File: config.mk
export PLATFORM = ihp-sg13g2
export DESIGN_NAME = act_unit_scheduler
export DESIGN_NICKNAME = d
export VERILOG_FILES = /design/src/rtl/act_pkg.sv /design/src/rtl/rr_arbiter.sv /design/src/rtl/act_unit_scheduler.sv
export SDC_FILE = /design/constraint.sdc
export NUM_CORES = 1
export LEC_CHECK = 0
export BUFFER_PORTS_ARGS = -buffer_cell sg13g2_buf_2
export CAP_MARGIN = 20
export CORE_MARGIN = 22
export CORE_UTILIZATION = 45
export DETAILED_ROUTE_END_ITERATION = 8
export PLACE_DENSITY = 0.71
export SLEW_MARGIN = 20
export SYNTH_ARGS = -nofsm -noshare
export SYNTH_HDL_FRONTEND = slang
export SYNTH_SLANG_ARGS = --single-unit
File: constraint.sdc
create_clock -name clk -period 1.4 [get_ports clk]
set_input_delay 0.14 -clock clk [delete_from_list [all_inputs] [get_ports clk]]
set_output_delay 0.14 -clock clk [all_outputs]
set_load 0.01 [all_outputs]
File: src/rtl/act_pkg.sv
// Shared constants for the activation scheduler: mode encodings, Q5.5 clamp
// limits and default operand/result widths.
package act_pkg;

  localparam int unsigned ACT_DATA_W_I = 10;
  localparam int unsigned ACT_DATA_W_O = 10;

  localparam logic MODE_SIGMOID = 1'b0;
  localparam logic MODE_TANH    = 1'b1;

  // +/-7.00 in Q5.5, the legal input range of the shared datapath
  localparam logic signed [ACT_DATA_W_I-1:0] SAT_POS = 10'sd224;
  localparam logic signed [ACT_DATA_W_I-1:0] SAT_NEG = -10'sd224;

endpackage

File: src/rtl/rr_arbiter.sv
// Round-robin arbiter: one-hot grant searched from ptr, ptr moves past the
// winner only when a grant is actually given.
module rr_arbiter #(
  parameter int unsigned NUM_REQ = 4
) (
  input  logic                       clk,
  input  logic                       reset,
  input  logic [NUM_REQ-1:0]         req,
  input  logic                       enable,
  output logic [NUM_REQ-1:0]         grant,
  output logic [$clog2(NUM_REQ)-1:0] grant_idx
);

  localparam int unsigned IDX_W = $clog2(NUM_REQ);

  logic [IDX_W-1:0] ptr;
  logic             found;
  int unsigned      cand;

  always_comb begin
    grant     = '0;
    grant_idx = '0;
    found     = 1'b0;
    cand      = 0;
    if (enable) begin
      for (int unsigned i = 0; i < NUM_REQ; i++) begin
        cand = 32'(ptr) + i;
        if (cand >= NUM_REQ) cand = cand - NUM_REQ;
        if (!found && req[IDX_W'(cand)]) begin
          found                  = 1'b1;
          grant[IDX_W'(cand)]    = 1'b1;
          grant_idx              = IDX_W'(cand);
        end
      end
    end
  end

  always_ff @(posedge clk) begin
    if (reset) begin
      ptr <= '0;
    end else if (found) begin
      ptr <= (grant_idx == IDX_W'(NUM_REQ - 1)) ? '0 : grant_idx + 1'b1;
    end
  end

endmodule

File: src/rtl/act_unit_scheduler.sv
// Shares one fixed-latency activation datapath among NUM_REQ requesters:
// arbitrate, clamp, issue, track tags and return results through a FWFT FIFO.
module act_unit_scheduler
  import act_pkg::*;
#(
  parameter int unsigned NUM_REQ     = 4,
  parameter int unsigned DATA_W_I    = ACT_DATA_W_I,
  parameter int unsigned DATA_W_O    = ACT_DATA_W_O,
  parameter int unsigned ACT_LATENCY = 2,
  parameter int unsigned RSP_DEPTH   = 4
) (
  input  logic                         clk,
  input  logic                         reset,
  input  logic                         c_en,
  input  logic [NUM_REQ-1:0]           req_valid,
  input  logic [NUM_REQ-1:0]           req_mode,
  input  logic [NUM_REQ*DATA_W_I-1:0]  req_data,
  output logic [NUM_REQ-1:0]           req_ready,
  output logic                         act_issue,
  output logic                         act_mode,
  output logic [DATA_W_I-1:0]          act_data,
  input  logic [DATA_W_O-1:0]          act_result,
  output logic                         rsp_valid,
  input  logic                         rsp_ready,
  output logic [$clog2(NUM_REQ)-1:0]   rsp_id,
  output logic                         rsp_mode,
  output logic [DATA_W_O-1:0]          rsp_data
);

  localparam int unsigned ID_W  = $clog2(NUM_REQ);
  localparam int unsigned PTR_W = (RSP_DEPTH > 1) ? $clog2(RSP_DEPTH) : 1;
  localparam int unsigned CNT_W = $clog2(RSP_DEPTH + 1);

  typedef struct packed {
    logic [ID_W-1:0]     id;
    logic                mode;
    logic [DATA_W_O-1:0] data;
  } rsp_entry_t;

  logic [CNT_W-1:0]    credit;
  logic                grant_en;
  logic [NUM_REQ-1:0]  grant;
  logic [ID_W-1:0]     grant_idx;
  logic                xfer;
  logic                push;
  logic                pop;
  logic [DATA_W_I-1:0] sel_data;
  logic [DATA_W_I-1:0] sat_data;
  logic                sel_mode;
  logic [ID_W-1:0]     issue_id;

  logic [ACT_LATENCY-1:0] tag_valid;
  logic [ACT_LATENCY-1:0] tag_mode;
  logic [ID_W-1:0]        tag_id [ACT_LATENCY];

  rsp_entry_t       fifo_mem [RSP_DEPTH];
  logic [PTR_W-1:0] wr_ptr;
  logic [PTR_W-1:0] rd_ptr;
  logic [CNT_W-1:0] count;
  rsp_entry_t       push_entry;
  rsp_entry_t       head;

  function automatic logic [PTR_W-1:0] ptr_inc(input logic [PTR_W-1:0] p);
    return (p == PTR_W'(RSP_DEPTH - 1)) ? '0 : p + 1'b1;
  endfunction

  // Credit counts everything issued but not yet popped, so the FIFO can never overflow
  assign grant_en  = c_en && !reset && (credit < CNT_W'(RSP_DEPTH));
  assign req_ready = grant;
  assign xfer      = |grant;

  rr_arbiter #(
    .NUM_REQ (NUM_REQ)
  ) u_arb (
    .clk       (clk),
    .reset     (reset),
    .req       (req_valid),
    .enable    (grant_en),
    .grant     (grant),
    .grant_idx (grant_idx)
  );

  always_comb begin
    sel_data = '0;
    sel_mode = 1'b0;
    for (int unsigned i = 0; i < NUM_REQ; i++) begin
      if (grant[i]) begin
        sel_data = req_data[i*DATA_W_I +: DATA_W_I];
        sel_mode = req_mode[i];
      end
    end
  end

  always_comb begin
    sat_data = sel_data;
    if ($signed(sel_data) > SAT_POS)      sat_data = SAT_POS;
    else if ($signed(sel_data) < SAT_NEG) sat_data = SAT_NEG;
  end

  always_ff @(posedge clk) begin
    if (reset) begin
      act_issue <= 1'b0;
      act_mode  <= MODE_SIGMOID;
      act_data  <= '0;
      issue_id  <= '0;
    end else begin
      act_issue <= xfer;
      if (xfer) begin
        act_mode <= sel_mode;
        act_data <= sat_data;
        issue_id <= grant_idx;
      end
    end
  end

  // Tag pipe: last stage lines up with act_result for the same operation
  always_ff @(posedge clk) begin
    if (reset) begin
      tag_valid <= '0;
      tag_mode  <= '0;
      for (int unsigned k = 0; k < ACT_LATENCY; k++) tag_id[k] <= '0;
    end else begin
      tag_valid[0] <= act_issue;
      tag_mode[0]  <= act_mode;
      tag_id[0]    <= issue_id;
      for (int unsigned k = 1; k < ACT_LATENCY; k++) begin
        tag_valid[k] <= tag_valid[k-1];
        tag_mode[k]  <= tag_mode[k-1];
        tag_id[k]    <= tag_id[k-1];
      end
    end
  end

  assign push       = tag_valid[ACT_LATENCY-1];
  assign push_entry = '{id: tag_id[ACT_LATENCY-1], mode: tag_mode[ACT_LATENCY-1], data: act_result};

  // Empty FIFO bypasses the arriving result straight to the response port
  assign head      = (count == '0) ? push_entry : fifo_mem[rd_ptr];
  assign rsp_valid = !reset && ((count != '0) || push);
  assign pop       = rsp_valid && rsp_ready;
  assign rsp_id    = rsp_valid ? head.id   : '0;
  assign rsp_mode  = rsp_valid ? head.mode : 1'b0;
  assign rsp_data  = rsp_valid ? head.data : '0;

  always_ff @(posedge clk) begin
    if (push) fifo_mem[wr_ptr] <= push_entry;
  end

  always_ff @(posedge clk) begin
    if (reset) begin
      wr_ptr <= '0;
      rd_ptr <= '0;
      count  <= '0;
    end else begin
      if (push) wr_ptr <= ptr_inc(wr_ptr);
      if (pop)  rd_ptr <= ptr_inc(rd_ptr);
      case ({push, pop})
        2'b10:   count <= count + 1'b1;
        2'b01:   count <= count - 1'b1;
        default: count <= count;
      endcase
    end
  end

  always_ff @(posedge clk) begin
    if (reset) begin
      credit <= '0;
    end else begin
      case ({xfer, pop})
        2'b10:   credit <= credit + 1'b1;
        2'b01:   credit <= credit - 1'b1;
        default: credit <= credit;
      endcase
    end
  end

endmodule

## Word-level counts from Yosys, hierarchy flattened

Memory sizes are Yosys's and may differ from the RTL's. A register that Yosys moved wholly into a read port is not among the register bits.
Cells that the tools add are included.

- Flip-flop bits (word level): 30
- Memory bits (writable): 56
- Bits of input ports: 62
- Output and inout bits: 30
- Memories kept: 2

- Add/subtract/negate cells: 14
- Order comparisons: 15
- Equality and inequality tests: 7
- Muxes and demuxes: 73
- Bitwise gates (word level): 5
- Reductions and logical operators: 21

Memories:

| memory | words | width | rd ports | clocked after Yosys merged registers in | wr ports | RTL line | source |
|---|---|---|---|---|---|---|---|
| fifo_mem | 4 | 13 | 1 | 1 | 1 | act_unit_scheduler.sv:56 | `rsp_entry_t fifo_mem [RSP_DEPTH];` |
| tag_id | 2 | 2 | 2 | 0 | 2 | act_unit_scheduler.sv:54 | `logic [ID_W-1:0] tag_id [ACT_LATENCY];` |

Operators by type and width:

| cell | count |
|---|---|
| $mux W10 | 7 |
| $mux W2 | 21 |
| $mux W4 | 8 |
| $mux W1 | 26 |
| $mux W13 | 1 |
| $lt A2 B3 Y1 const B | 4 |
| $or A4 B4 Y4 | 3 |
| $pmux W3 S2 | 2 |
| $logic_and A1 B1 Y1 | 11 |
| $eq A2 B2 Y1 const B | 5 |
| $gt A10 B9 Y1 const B | 1 |
| $lt A10 B9 Y1 const B | 1 |
| $ge A3 B3 Y1 const B | 3 |
| $bmux W1 S2 | 4 |
| $demux W1 S2 | 4 |
| $ge A2 B1 Y1 const B | 4 |
| $sub A2 B1 Y2 const B | 4 |
| $add A2 B1 Y2 const B | 3 |
| $add A2 B2 Y3 const B | 2 |
| $add A3 B1 Y3 const B | 2 |
| $sub A3 B1 Y3 const B | 2 |
| $eq A2 B1 Y1 const B | 2 |
| $logic_not A1 Y1 | 4 |
| $reduce_bool A2 Y1 | 2 |
| other kinds (8) | 9 |

## Depth between registers and ports, before layout

- Depth after elaboration: 27
- Gate-level depth with buffers: 11
- Gate-level depth less buffers: 8

## Modules after synthesis

Synthesis repeated with hierarchy kept, for this count alone.

- Cell total of the unflattened synthesis: 432
- Area total of the unflattened synthesis: 8318.4 sq um

Modules (own cells, without submodules):

| module | instances | cells an instance | area an instance (sq um) | sequential area each (sq um) |
|---|---|---|---|---|
| act_unit_scheduler | 1 | 390 | 7868.5 | 4164.0 |
| rr_arbiter | 1 | 42 | 449.9 | 98.0 |

## Worst setup path before layout

Ideal clock, no wire load.

- Path type: flip-flop to flip-flop
- From: register u_arb.ptr[1]
- To: register act_data[0]
- Arrival: 1328 ps
- Required time: 1282 ps
- Setup slack: -45 ps
- Cell stages (with the launch flop): 10
- Buffers on the path: 1
- Period minus slack after synthesis: 1445 ps
- Path through: dfrbpq_1 -> buf_8 -> and2_1 -> o21ai_1 -> a21oi_2 -> a221oi_1 -> nand2_2 -> or2_1 -> o21ai_1 -> a21o_1

- Word-level cells in the longest chain between the ends: 26
- Elaborated cells on any way between the ends: 79
- Those cells by class: 7 x add/sub; 14 x order compare; 44 x mux; 3 x bitwise; 11 x reduce/logical

Ends and longest elaborated chain:

| what | RTL line | source |
|---|---|---|
| from (decl) | rr_arbiter.sv:16 | `logic [IDX_W-1:0] ptr;` |
| from (signal assigned) | rr_arbiter.sv:42 | `ptr <= (grant_idx == IDX_W'(NUM_REQ - 1)) ? '0 : grant_idx + 1'b1;` |
| branches (longest 17 deep; another with $add A2 B1 Y3) | - |  |
| $mux W4 * | rr_arbiter.sv:29 | `if (!found && req[IDX_W'(cand)]) begin` |
| $mux W4 * | rr_arbiter.sv:25 | `if (enable) begin` |
| via req_ready[0] | act_unit_scheduler.sv:18 | `output logic [NUM_REQ-1:0] req_ready,` |
| $mux W10 (4 in series) | act_unit_scheduler.sv:87 | `if (grant[i]) begin` |
| $lt A10 B9 Y1 | act_unit_scheduler.sv:97 | `else if ($signed(sel_data) < SAT_NEG) sat_data = SAT_NEG;` |
| $mux W10 | act_unit_scheduler.sv:97 |  |
| $mux W10 | act_unit_scheduler.sv:96 | `if ($signed(sel_data) > SAT_POS) sat_data = SAT_POS;` |
| to (signal assigned) | act_unit_scheduler.sv:110 | `act_data <= sat_data;` |
| to (decl) | act_unit_scheduler.sv:21 | `output logic [DATA_W_I-1:0] act_data,` |

Mark *: on every way through the listed nets, which the timed path passes. The select of a mux whose other input is x is not followed.
A chain may end at the register's enable or synchronous reset.

## Final worst setup path

- From: register u_arb.ptr[1]
- To: register act_data[2]

- Word-level cells in the longest chain between the ends: 26
- Elaborated cells on any way between the ends: 79
- Those cells by class: 7 x add/sub; 14 x order compare; 44 x mux; 3 x bitwise; 11 x reduce/logical

Ends and longest elaborated chain:

| what | RTL line |
|---|---|
| branches (longest 17 deep; another with $add A2 B1 Y3) | - |
| $mux W4 * | rr_arbiter.sv:29 |
| $mux W4 * | rr_arbiter.sv:25 |
| $mux W10 (4 in series) | act_unit_scheduler.sv:87 |
| $lt A10 B9 Y1 | act_unit_scheduler.sv:97 |
| $mux W10 | act_unit_scheduler.sv:97 |
| $mux W10 | act_unit_scheduler.sv:96 |

Every way passes the cells marked *. The select of a mux whose other input is x is not followed.

==> results.md <==
* Register-to-register setup slack at -0.17 ns
* Max-fanout violation count at 1
* Gpl congestion at 0.617
* WL Metal4 at 494 µm
* Synth area leader: dfrbpq_1
* Clock slew at reported path FFs at 0.04 ns
* Post-route cell area at 11000 µm²
* RSZ-0062 raised after global routing: true
* GRT Util Overall at 7.51%
* Placeable core area at 17700 µm²
* Post-Syn Instances at 412
* Flops & latches, synth at 87
* Crit Path Max Fanout at 8
* I/O pins at 92
* Final Net Count at 747
* Ratio of cells with drive above 1 in the final layout at 24.2%
* Initial DRT Pass Iterations at 4
* Max Used Layer: Metal4
* Reg2reg path depth at 9
* Min Tclk post-route at 1.57 ns
* DRT Wirelength at 17600 µm
* Pwr Density at 549 nW/µm²
* GR Overflow Total at 0
* Reg2reg end: act_data[2]
* Die Area at 31800 µm²
* Largest cells by area after synthesis: dfrbpq_1, mux2_1, mux4_1
* Compound-cell area share of the yosys netlist at 10.1%
* Area share of the largest cell type after synthesis at 52.6%
* Post-Syn Area at 8110 µm²
* RR Startpoint: u_arb.ptr[1]
* CTS tree: done
* Largest net degree at the start of global routing at 17
* Port Buffers at 91
* Run status: finished, violations left
* DP HPWL at 13200 µm
* Post-synthesis simple-gate area fraction at 13.2%
* Crit. End Element: register
* Worst IR drop on VDD at 0.0516 V
* Syn-to-layout area delta at 35.7%
* Inserted Clock Buffers at 17
* CTS sink cnt at 87
* Row cnt at 35
* Clock Tree Root: buf_4
* Detailed Route Iter0 Violations at 214
* Max Slew Vio Count at 0
* Failing checks: fanout limit, setup timing
* Worst hold path class: in -> reg
* Number of diodes at 0
* Final setup TNS at -1.08 ns
* Yosys cell types at 33
* Metal3 WL at 7500 µm
* Seq/Total Area, Yosys at 52.6%
* Clk Latency, worst-skew pair at 0.34 ns
* Slew @ Worst Pin at 0.406 ns
* Via/cell ratio at 5.47
* Hold slack at 0.0212 ns
* Kind of critical path: reg -> reg
* CP Data Required Time at 1.62 ns
* TAP cells at 0
* Mux share of post-synthesis cell area at 17.7%
* Setup ws final at -0.168 ns
* DP Worst Slack at -0.203 ns
* XOR/XNOR Fraction of Synth Area at 1.97%
* CTS Buffer Depth at 2
* DRC at 0
* Die Span X at 178 µm
* Max frequency at 638 MHz
* Dpl cell area at 9890 µm²
* Metal2 WL at 9590 µm
* Initial antenna violation count at 0
* Setup Viol. Count Final at 9
* Fin. Hold Viols at 0
* Die height at 178 µm
* Main combinational cell family by area after synthesis: multiplexers
* Starting Density at 45.8%
* CP startpoint kind: register
* Yosys Warn Count at 1
* Period utilisation layout at 112%
* Clock Skews at 0.00800 ns
* Max-cap violations at 0
* Hold depth at 2
* Final Non-Filler Cells at 698
* Global-route wire length before repair at 26700 µm
* H-Tree Depth at 4
* Vias in the first global route at 3915
* Vias at 3820
* Max-Slew Margin vs Limit at 83.8%
* Wire length per cell at 25.2 µm
* ANT nets after route at 0
* Cells after DPL at 634
* P_leak at 0.491 µW
* Startpoint of the worst hold path: act_result[0]
* Critical path arrival at 1.79 ns
* Min-Delay Endpoint: fifo_mem[0][0]
* Post-synthesis average cell area at 19.7 µm²
## kinds of logic (layout without fill, tap and decap cells)
| family | count (synthesis) | after routing |
|---|---|---|
| multiplexers | 65 | 65 |
| AO/OA/AOI/OAI | 76 | 76 |
| XOR/XNOR | 11 | 11 |
| other | 1 | 87 |
| flip-flops | 87 | 87 |
| AND/OR/NAND/NOR | 126 | 126 |
| buffers and inverters | 46 | 246 |
## Yosys cell counts
cell type,number
a22oi_1,13
nor2_2,1
a221oi_1,11
mux4_1,13
nand4_1,6
nor2_1,23
mux2_1,52
and2_1,9
tiehi,1
and3_1,6
xor2_1,5
nor4_1,2
nand2_2,2
a21oi_2,2
nor2b_2,1
nor2b_1,15
a21o_1,9
buf_2,4
nand3_1,5
or2_1,4
buf_8,1
a21oi_1,22
nand2b_1,2
dfrbpq_1,87
inv_1,14
xnor2_1,6
buf_4,3
o21ai_1,19
nand2_1,46
nor3_1,2
or3_1,1
buf_1,24
nand3b_1,1
## power by group
part           switching (µW)  internal [µW]  total (µW)
Clock                     670            930        1600
Sequential               74.3           3600        3670
Combinational             348            425         772
## area by class of cell
class / instances / area (µm²)
Fill cell: 905 / 6720
Sequential cell: 87 / 4270
Multi-Input combinational cell: 278 / 3590
Timing Repair Buffer: 200 / 1930
Tie cell: 87 / 631
Clock buffer: 23 / 435
Inverter: 14 / 94.3
Clock inverter: 9 / 49.0
## layer usage
| metal | track usage [%] | vias up |
|---|---|---|
| Metal1 | - | 2009 |
| Metal2 | 19.9 | 1708 |
| Metal3 | 11.2 | 103 |
| Metal4 | 0.0579 | 0 |
| Metal5 | 0 | - |
## through the flow
step,utilization (%),total power (µW)
after floorplan,-,4100
after global routing,62.1,6250
after CTS,60.6,6020
after detailed placement,55.8,4350
after global placement,55.8,4320
final,62.1,6040
## layout by cell type (no fill, tap or decap), types with 6 or more instances in the layout
master | Yosys | final
and2_1 | 9 | 8
nand4_1 | 6 | 6
dlygate4sd3_1 | 0 | 6
nor2b_1 | 15 | 12
xnor2_1 | 6 | 6
tiehi | 1 | 87
a22oi_1 | 13 | 13
inv_1 | 14 | 21
a21oi_2 | 2 | 17
buf_4 | 3 | 6
a221oi_1 | 11 | 11
and3_1 | 6 | 6
nand2_1 | 46 | 44
nor2_1 | 23 | 23
a21oi_1 | 22 | 7
o21ai_1 | 19 | 19
dfrbpq_1 | 87 | 82
mux4_1 | 13 | 13
buf_1 | 24 | 83
a21o_1 | 9 | 9
mux2_1 | 52 | 52
buf_8 | 1 | 26
buf_2 | 4 | 101
## worst max path at each step
stage / start / to / cells after the start
after floorplan: u_arb.ptr[1] / act_data[0] / 9
after global placement: u_arb.ptr[1] / act_data[2] / 9
after detailed placement: u_arb.ptr[1] / act_data[0] / 9
after CTS: u_arb.ptr[1] / act_data[2] / 9
after global routing: u_arb.ptr[1] / act_data[4] / 10
final: u_arb.ptr[1] / act_data[2] / 9
## critical path: stages (launching register included)
cell	delay (ns)
dfrbpq_2	0.23
buf_8	0.09
o21ai_1	0.18
a21oi_2	0.15
a221oi_1	0.21
nand4_1	0.18
o21ai_1	0.13
o21ai_1	0.07
buf_2	0.11
a21o_1	0.11
## flip-flops by register name, summed over array words and instances (netlist names), 3 cells and up, named ones only
signal,count
act_data,9
fifo_mem,52
tag_id,4
credit,3
count,3
## repair_timing
item,CTS,global route
hold endpoints to repair,1,3
hold buffers,3,3
setup buffers,20,12
gates cloned,0,0
resized for setup,32,28
pin swaps,18,18
endpoints found under the setup margin,24,26
Note: power is estimated with default switching activity, not from simulation.
